## src/rtl/vga_timing_ctrl.sv

```systemverilog
// rtl/vga_timing_ctrl.sv - programmable VGA raster sequencer (hsync/vsync/de/x/y and line/frame pulses)
// Optional frame-boundary pause: define VGA_TIMING_FRAME_PAUSE_EN.
module vga_timing_ctrl #(
  parameter int H_ACTIVE = 640,
  parameter int H_FP     = 16,
  parameter int H_SYNC   = 96,
  parameter int H_BP     = 48,
  parameter int V_ACTIVE = 480,
  parameter int V_FP     = 10,
  parameter int V_SYNC   = 2,
  parameter int V_BP     = 33,
  parameter int HS_POL   = 0,
  parameter int VS_POL   = 0,
  parameter int CNT_W    = 11
) (
  input  logic             clk,
  input  logic             rst_n,
  input  logic             en,
`ifdef VGA_TIMING_FRAME_PAUSE_EN
  input  logic             pause_req,
  output logic             paused,
`endif
  output logic             hsync,
  output logic             vsync,
  output logic             de,
  output logic [CNT_W-1:0] x,
  output logic [CNT_W-1:0] y,
  output logic             line_start,
  output logic             frame_start
);

  localparam int H_TOTAL = H_ACTIVE + H_FP + H_SYNC + H_BP;
  localparam int V_TOTAL = V_ACTIVE + V_FP + V_SYNC + V_BP;

  localparam logic [CNT_W-1:0] H_LAST = CNT_W'(H_TOTAL - 1);
  localparam logic [CNT_W-1:0] V_LAST = CNT_W'(V_TOTAL - 1);
  localparam logic [CNT_W-1:0] H_FP_S = CNT_W'(H_ACTIVE);
  localparam logic [CNT_W-1:0] H_SY_S = CNT_W'(H_ACTIVE + H_FP);
  localparam logic [CNT_W-1:0] H_BP_S = CNT_W'(H_ACTIVE + H_FP + H_SYNC);
  localparam logic [CNT_W-1:0] V_FP_S = CNT_W'(V_ACTIVE);
  localparam logic [CNT_W-1:0] V_SY_S = CNT_W'(V_ACTIVE + V_FP);
  localparam logic [CNT_W-1:0] V_BP_S = CNT_W'(V_ACTIVE + V_FP + V_SYNC);

  localparam logic HS_ON  = (HS_POL != 0);
  localparam logic HS_OFF = ~HS_ON;
  localparam logic VS_ON  = (VS_POL != 0);
  localparam logic VS_OFF = ~VS_ON;

  typedef enum logic [1:0] {PH_ACT, PH_FP, PH_SYNC, PH_BP} phase_t;

  // Phase is fully implied by the counter value, so it is decoded rather than stored.
  function automatic phase_t phase_of(input logic [CNT_W-1:0] c,
                                      input logic [CNT_W-1:0] fp_s,
                                      input logic [CNT_W-1:0] sy_s,
                                      input logic [CNT_W-1:0] bp_s);
    phase_t p;
    if (c < fp_s)      p = PH_ACT;
    else if (c < sy_s) p = PH_FP;
    else if (c < bp_s) p = PH_SYNC;
    else               p = PH_BP;
    return p;
  endfunction

  logic [CNT_W-1:0] h_cnt, v_cnt;
  logic [CNT_W-1:0] h_nxt, v_nxt;
  logic             h_wrap, v_wrap;
  phase_t           hp_n, vp_n;
  logic             step;
  logic             go_idle;

  always_comb begin
    h_wrap = (h_cnt == H_LAST);
    v_wrap = (v_cnt == V_LAST);
    h_nxt  = h_wrap ? '0 : h_cnt + CNT_W'(1);
    v_nxt  = v_cnt;
    if (h_wrap) v_nxt = v_wrap ? '0 : v_cnt + CNT_W'(1);
    hp_n = phase_of(h_nxt, H_FP_S, H_SY_S, H_BP_S);
    vp_n = phase_of(v_nxt, V_FP_S, V_SY_S, V_BP_S);
  end

`ifdef VGA_TIMING_FRAME_PAUSE_EN
  typedef enum logic {RUN, PAUSED} ctl_t;
  ctl_t ctl_q, ctl_d;

  // While paused the counters sit at the last position, so the next step lands on (0,0).
  always_comb begin
    ctl_d   = ctl_q;
    step    = 1'b0;
    go_idle = 1'b0;
    case (ctl_q)
      RUN: begin
        if (en) begin
          if (pause_req && h_wrap && v_wrap) begin
            ctl_d   = PAUSED;
            go_idle = 1'b1;
          end else begin
            step = 1'b1;
          end
        end
      end
      PAUSED: begin
        if (en && !pause_req) begin
          ctl_d = RUN;
          step  = 1'b1;
        end
      end
      default: ctl_d = RUN;
    endcase
  end

  always_ff @(posedge clk or negedge rst_n) begin
    if (!rst_n) begin
      ctl_q  <= RUN;
      paused <= 1'b0;
    end else begin
      ctl_q  <= ctl_d;
      paused <= (ctl_d == PAUSED);
    end
  end
`else
  always_comb begin
    step    = en;
    go_idle = 1'b0;
  end
`endif

  always_ff @(posedge clk or negedge rst_n) begin
    if (!rst_n) begin
      h_cnt       <= H_LAST;
      v_cnt       <= V_LAST;
      de          <= 1'b0;
      x           <= '0;
      y           <= '0;
      hsync       <= HS_OFF;
      vsync       <= VS_OFF;
      line_start  <= 1'b0;
      frame_start <= 1'b0;
    end else begin
      line_start  <= 1'b0;
      frame_start <= 1'b0;
      if (step) begin
        h_cnt       <= h_nxt;
        v_cnt       <= v_nxt;
        de          <= (hp_n == PH_ACT) && (vp_n == PH_ACT);
        x           <= ((hp_n == PH_ACT) && (vp_n == PH_ACT)) ? h_nxt : '0;
        y           <= ((hp_n == PH_ACT) && (vp_n == PH_ACT)) ? v_nxt : '0;
        hsync       <= (hp_n == PH_SYNC) ? HS_ON : HS_OFF;
        vsync       <= (vp_n == PH_SYNC) ? VS_ON : VS_OFF;
        line_start  <= (h_nxt == '0) && (vp_n == PH_ACT);
        frame_start <= (h_nxt == '0) && (v_nxt == '0);
      end else if (go_idle) begin
        de    <= 1'b0;
        x     <= '0;
        y     <= '0;
        hsync <= HS_OFF;
        vsync <= VS_OFF;
      end
    end
  end

endmodule

```

## config.mk

```make
export PLATFORM = ihp-sg13g2
export DESIGN_NAME = vga_timing_ctrl
export DESIGN_NICKNAME = d
export VERILOG_FILES = /design/src/rtl/vga_timing_ctrl.sv
export SDC_FILE = /design/constraint.sdc
export NUM_CORES = 1
export LEC_CHECK = 0
export BUFFER_PORTS_ARGS = -buffer_cell sg13g2_buf_2
export CORE_MARGIN = 20
export CORE_UTILIZATION = 30
export DETAILED_ROUTE_END_ITERATION = 8
export PLACE_DENSITY_LB_ADDON = 0.05
export SETUP_SLACK_MARGIN = 0.2
export SYNTH_ARGS = -nofsm -noshare
export SYNTH_HDL_FRONTEND = slang
export SYNTH_SLANG_ARGS = --single-unit
```

## constraint.sdc

```tcl
create_clock -name clk -period 2.02 [get_ports clk]
set_input_delay 0.101 -clock clk [delete_from_list [all_inputs] [get_ports clk]]
set_output_delay 0.101 -clock clk [all_outputs]
set_load 0.05 [all_outputs]
```

==> flow_metrics.env, run 1 <==
export IMPL_route_vias_total=2171
export IMPL_r2r_start="v_cnt[0]"
export IMPL_insertion_delay_ns=0.24
export IMPL_leakagePower_nw=627
export IMPL_criticalPathCategory="reg -> reg"
export IMPL_firstDrtPassIters=4
export IMPL_grt_ovfl_total=0
export IMPL_h_tree_depth=3
export IMPL_core_um2=15000
export IMPL_diodes=0
export IMPL_place_congestion=0.484
export IMPL_first_iter_violations=82
export IMPL_timing_critical_path_arrival_ns=1.80
export IMPL_fin_crit_ns=1.69
export IMPL_power_mw=2.09
export IMPL_maxCapViolations=0
export IMPL_synth_warnings=1
export IMPL_yosysSeqAreaShare_pct=48.7
export IMPL_r2r_cells=8
export IMPL_hold_viol_final=0
export IMPL_status="finished clean"
export IMPL_synth_comb_area_leader="simple AND/OR/NAND/NOR gates"
export IMPL_rsz0062_at_grt="no"
export IMPL_tritoncts="built"
export IMPL_grt_pass1_vias=2334
export IMPL_powerDensity_nw_per_um2=411
export IMPL_rows=32
export IMPL_ant_nets=0
export IMPL_dieArea_um2=26900
export IMPL_fillers=1018
export IMPL_tap_cells=0
export IMPL_setup_tns_ns=0
export IMPL_synth_xor_area_share_pct=8.16
export IMPL_reg2reg_to="y[7]"
export IMPL_viasPerCell=6.40
export IMPL_clk_path_buf_depth=2
export IMPL_grt_max_degree=9
export IMPL_die_h_um=164
export IMPL_fin_nets=342
export IMPL_synth_cell_type_count=32
export IMPL_grt_first_pass_wirelength_um=14700
export IMPL_dieWidth_um=164
export IMPL_finalClockSkew_ns=0.00621
export IMPL_startpoint="v_cnt[0]"
export IMPL_dp_cells=326
export IMPL_layout_commonest_cell="dfrbpq_1"
export IMPL_drcViolationCount=0
export IMPL_pin_count=30
export IMPL_maxSlewViolCount=0
export IMPL_cts_sinks=46
export IMPL_dp_hpwl_um=7200
export IMPL_cts_hold_buf=0
export IMPL_avgSynthCellArea_um2=16.1
export IMPL_fin_crit_sh_pct=83.5
export IMPL_slew_headroom_pct=89.0
export IMPL_clk_pin_slew_ns=0.05
export IMPL_hold_class="in -> async"
export IMPL_drive_gt1_share_pct=13.9
export IMPL_wirelength_um=9330
export IMPL_drv_fanout=0
export IMPL_groute_usage_overall_pct=4.94
export IMPL_netlist_instances=288
export IMPL_synth_compound_area_share_pct=11.6
export IMPL_cp_required_ns=2.13
export IMPL_ys_seq_elements=46
export IMPL_start_util_pct=30.9
export IMPL_fin_cells=339
export IMPL_final_cell_mix="dfrbpq_1 (46), nand2_1 (42), o21ai_1 (39), buf_2 (30), buf_1 (26)"
export IMPL_cp_end_kind="flop"
export IMPL_cts_buffers=9
export IMPL_area_growth_pct=10.0
export IMPL_fin_hold_ws_ns=0.0593
export IMPL_syn_area_um2=4620
export IMPL_ff2ff_setup_slack_ns=0.33
export IMPL_tightest_slew_ns=0.276
export IMPL_portBuffers=26
export IMPL_max_freq_mhz=593
export IMPL_routedWlPerCell_um=27.5
export IMPL_root_buffer="buf_4"
export IMPL_startpoint_type="flop"
export IMPL_crit_path_max_fanout=7
export IMPL_synthMuxAreaShare_pct=0.392
export IMPL_vdd_drop_max_uv=2580
export IMPL_setup_viol_count_final=0
export IMPL_worstSetupEndpoint="y[7]"
export IMPL_yosys_area_share_simple_pct=25.6
export IMPL_antenna_found_initial=0
[synthesized netlist by cell type, drive strengths merged]
cell type,n,area share [%]
a21o,3,0.82
a21oi,14,2.9
a22oi,1,0.23
and2,3,0.59
and3,2,0.55
and4,6,1.9
buf,20,4.2
dfrbpq,46,49
inv,10,1.2
mux2,1,0.39
nand2,42,6.6
nand2b,4,0.78
nand3,14,2.7
nand3b,2,0.55
nand4,8,1.9
nor2,14,2.2
nor2b,4,0.78
nor3,15,3.1
nor4,6,2.1
o21ai,39,7.7
or2,2,0.39
or3,3,0.82
or4,2,0.63
tielo,1,0.16
xnor2,17,5.3
xor2,9,2.8
[where the power goes]
part / internal [mW] / total [mW] / switching, mW
Clock: 0.167 / 0.371 / 0.204
Combinational: 0.117 / 0.295 / 0.178
Sequential: 1.35 / 1.43 / 0.0802
[metrics by stage]
stage | instance area, µm² | utilization [%] | worst slack [ns]
CTS | 5070 | 33.9 | 0.283
global placement | 4920 | 32.8 | 0.287
floorplan | 4640 | - | 0.518
detailed placement | 4920 | 32.8 | 0.159
finish | 5090 | 34.0 | 0.333
global route | 5090 | 34.0 | 0.213
[cell families (layout without fill, tap and decap cells)]
family | Yosys count | in the layout
AO/OA/AOI/OAI | 57 | 57
other | 1 | 3
AND/OR/NAND/NOR | 127 | 127
XOR/XNOR | 26 | 26
flip-flops | 46 | 46
multiplexers | 1 | 1
buffers and inverters | 30 | 79
[cell type report]
cell class / instances / area, µm² / area share [%]
Tie cell: 3 / 21.8 / 0.428
Timing Repair Buffer: 58 / 499 / 9.80
Clock inverter: 2 / 10.9 / 0.214
Inverter: 10 / 54.4 / 1.07
Sequential cell: 46 / 2250 / 44.3
Clock buffer: 9 / 131 / 2.57
Multi-Input combinational cell: 211 / 2120 / 41.6
[critical path, stage by stage, from the launching register on]
cell and delay, ns:
dfrbpq_1 0.27, buf_1 0.14, nand2_1 0.15, nor4_1 0.26, a21oi_1 0.14, a21oi_2 0.14, or3_1 0.17, buf_1 0.18
o21ai_1 0.11
[state kept, by name, summed over array words and instances (netlist names)]
name and cells:
de 1, frame_start 1, h_cnt 11, hsync 1, line_start 1, v_cnt 11
vsync 1, x 10, y 9
[per-layer routing]
| metal | up-vias | GRT usage [%] | wire length, µm |
|---|---|---|---|
| Metal2 | 1018 | 12.4 | 5050 |
| Metal1 | 1123 | - | - |
| Metal5 | - | 0 | 0 |
| Metal3 | 30 | 7.89 | 4060 |
| Metal4 | 0 | 0 | 220 |
[worst min path at each step]
stage	from	slack, ns	depth (start not counted)	endpoint
3_3_place_gp	y[7]	0.28	2	y[7]
3_5_place_dp	y[6]	0.28	2	y[6]
5_1_grt	rst_n	0.05	1	h_cnt[10]
2_1_floorplan	rst_n	0.20	0	de
6_report	rst_n	0.06	1	h_cnt[10]
4_1_cts	rst_n	0.06	1	h_cnt[10]
[what timing repair did]
| action | 4_1_cts | 5_1_grt |
|---|---|---|
| gates resized for setup | 0 | 2 |
| pin swaps | 1 | 1 |
| setup buffers | 1 | 1 |
| endpoints found under the setup margin | 14 | 15 |
No activity file was read; power rests on OpenSTA's default activity.
==> inputs of run 2 (changes only) <==
- clock period: 2.02 -> 1.4 ns (I/O delays scaled with it)
==> run 2 against run 1 <==
  * Highest routed layer unchanged
  * Sequential power rose by 40%
  * Final cell count rose by 26%
  * Maximum frequency rose by 16%
  * The flow now finishes with violations (setup timing)
==> flow_metrics.env, run 2 (synthesized netlist as in run 1, its figures left out) <==
export IMPL_leakagePower_nw=579
export IMPL_dieWidth_um=164
export IMPL_grt_first_pass_wirelength_um=15900
export IMPL_routedWlPerCell_um=24.5
export IMPL_cts_sinks=46
export IMPL_sequentialPowerShare_pct=60.9
export IMPL_root_buffer="buf_4"
export IMPL_hold_viol_final=0
export IMPL_power_frac_clock_pct=18.6
export IMPL_crit_path_max_fanout=5
export IMPL_tap_cells=0
export IMPL_cts_hold_buf=0
export IMPL_portBuffers=26
export IMPL_cp_num_buf_inv=2
export IMPL_viasPerCell=5.58
export IMPL_dp_hpwl_um=7830
export IMPL_grt_max_degree=9
export IMPL_fillers=969
export IMPL_tightest_slew_ns=0.304
export IMPL_finalClockSkew_ns=0.0110
export IMPL_slowest_delay_ns=0.21
export IMPL_fin_crit_sh_pct=104
export IMPL_max_freq_mhz=687
export IMPL_cts_buffers=9
export IMPL_antenna_found_initial=0
export IMPL_status="finished with violations"
export IMPL_slew_headroom_pct=87.9
export IMPL_setup_tns_ns=-0.593
export IMPL_r2r_start="h_cnt[6]"
export IMPL_fin_ws_ns=-0.0558
export IMPL_power_mw=3.29
export IMPL_drive_gt1_share_pct=24.1
export IMPL_clk_pin_slew_ns=0.05
export IMPL_layout_commonest_cell="buf_1"
export IMPL_wl_metal2_um=5330
export IMPL_cpMaxStageDelayCell="and4_2"
export IMPL_area_growth_pct=32.7
export IMPL_combPwrFrac_pct=20.5
export IMPL_fin_util_pct=41.0
export IMPL_grt_ovfl_total=0
export IMPL_hold_class="in -> async"
export IMPL_p_sw_share_pct=23.6
export IMPL_use_metal3_pct=9.25
export IMPL_vdd_drop_max_uv=10100
export IMPL_metal3_length_um=5000
export IMPL_violations="setup timing"
export IMPL_insertion_delay_ns=0.24
export IMPL_maxCapViolations=0
export IMPL_groute_usage_overall_pct=5.33
export IMPL_top_usage_layer="Metal2"
export IMPL_rows=32
export IMPL_top_regs="h_cnt x11, v_cnt x11, x x10"
export IMPL_dp_cells=375
export IMPL_first_iter_violations=101
export IMPL_die_h_um=164
export IMPL_fin_nets=425
export IMPL_startpoint="h_cnt[6]"
export IMPL_p_sw_mw=0.776
export IMPL_rsz0062_at_grt="yes"
export IMPL_startpoint_type="flop"
export IMPL_setup_viol_count_final=20
export IMPL_ant_nets=0
export IMPL_fin_cells=427
export IMPL_p_int_mw=2.51
export IMPL_multi_input_area_um2=2240
export IMPL_drcViolationCount=0
export IMPL_firstDrtPassIters=4
export IMPL_pin_count=30
export IMPL_timing_critical_path_arrival_ns=1.58
export IMPL_dp_slack_ns=-0.102
export IMPL_drv_fanout=0
export IMPL_tritoncts="built"
export IMPL_critical_path_top_delay_family="simple AND/OR/NAND/NOR gates"
export IMPL_metal2_usage_pct=12.3
export IMPL_wirelength_um=10400
export IMPL_cp_cell_sequence="nor4_2 > buf_1 > and4_2 > buf_1 > mux2_1 > o21ai_1 > and4_1 > and4_1"
export IMPL_start_util_pct=30.9
export IMPL_metal4_usage_pct=0.0342
export IMPL_layout_area_seq_um2=2260
export IMPL_cp_required_ns=1.52
export IMPL_h_tree_depth=3
export IMPL_clk_path_buf_depth=2
export IMPL_maxSlewViolCount=0
export IMPL_cp_end_kind="flop"
export IMPL_place_congestion=0.465
export IMPL_diodes=0
export IMPL_fin_crit_ns=1.46
export IMPL_core_um2=15000
export IMPL_dieArea_um2=26900
export IMPL_criticalPathCategory="reg -> reg"
export IMPL_powerDensity_nw_per_um2=536
export IMPL_grt_pass1_vias=2525
export IMPL_route_metal4_wl_um=122
export IMPL_final_cell_mix="buf_1 (87), buf_2 (44), dfrbpq_1 (41), o21ai_1 (39), nand2_1 (36)"
export IMPL_route_vias_total=2384
run 2: cell count changes in the layout (fill, tap and decap cells not counted), moves of 6 or more:
cell and delta:
a21oi_2 +7, nor3_1 -6, a21oi_1 -7, buf_8 +11, nand2_1 -6, buf_1 +61, buf_2 +14, nor3_2 +6
nand2_2 +6
run 2: path summary, 6_finish.rpt:
path	endpoint	slack (ns)	depth (start not counted)
worst max-delay path	frame_start	-0.06	8
min in group clk	line_start	0.11	4
worst max register to register	frame_start	-0.06	8
worst min register to register	y[8]	0.29	2
worst min-delay path	v_cnt[0]	0.07	1
max in group asynchronous	h_cnt[2]	0.93	3
run 2: per-stage QoR:
stage	hold slack [ns]	cell area (µm²)
after floorplan	0.167	4680
after global placement	0.281	5320
after detailed placement	0.280	5320
after CTS	0.0667	5870
after global routing	0.0599	6140
final	0.0710	6140
run 2: per-layer routing:
layer | part of all wire, % | up-vias
Metal5 | 0 | -
Metal4 | 1.2 | 0
Metal3 | 48 | 30
Metal2 | 51 | 1057
Metal1 | - | 1297
run 2: power groups by stage:
| stage | sequential [mW] | combinational, mW | clock (mW) |
|---|---|---|---|
| final | 2.00 | 0.675 | 0.611 |
| after global routing | 2.01 | 0.741 | 0.689 |
| after CTS | 2.00 | 0.630 | 0.637 |
| after detailed placement | 2.03 | 0.583 | 0 |
| after global placement | 2.03 | 0.591 | 0 |
| after floorplan | 2.05 | 0.350 | 0 |
run 2: cell type report:
type / instances / share of cell area [%]
Clock buffer: 14 / 2.72
Clock inverter: 2 / 0.177
Inverter: 10 / 0.887
Multi-Input combinational cell: 211 / 36.5
Sequential cell: 46 / 36.9
Tie cell: 3 / 0.355
Timing Repair Buffer: 141 / 22.5
run 2: worst reg2reg max path: cells and delay by family, from the launching register on:
| kind | cells | stage delay [ns] |
|---|---|---|
| mux | 1 | 0.16 |
| simple gates | 4 | 0.67 |
| compound gates | 1 | 0.09 |
| flops | 1 | 0.20 |
| buf+inv | 2 | 0.22 |
run 2: what timing repair did:
action	CTS	global route
setup buffers	25	11
gates resized for setup	34	25
endpoints found under the hold margin	0	0
pin swaps	25	26
setup endpoints to repair	37	41
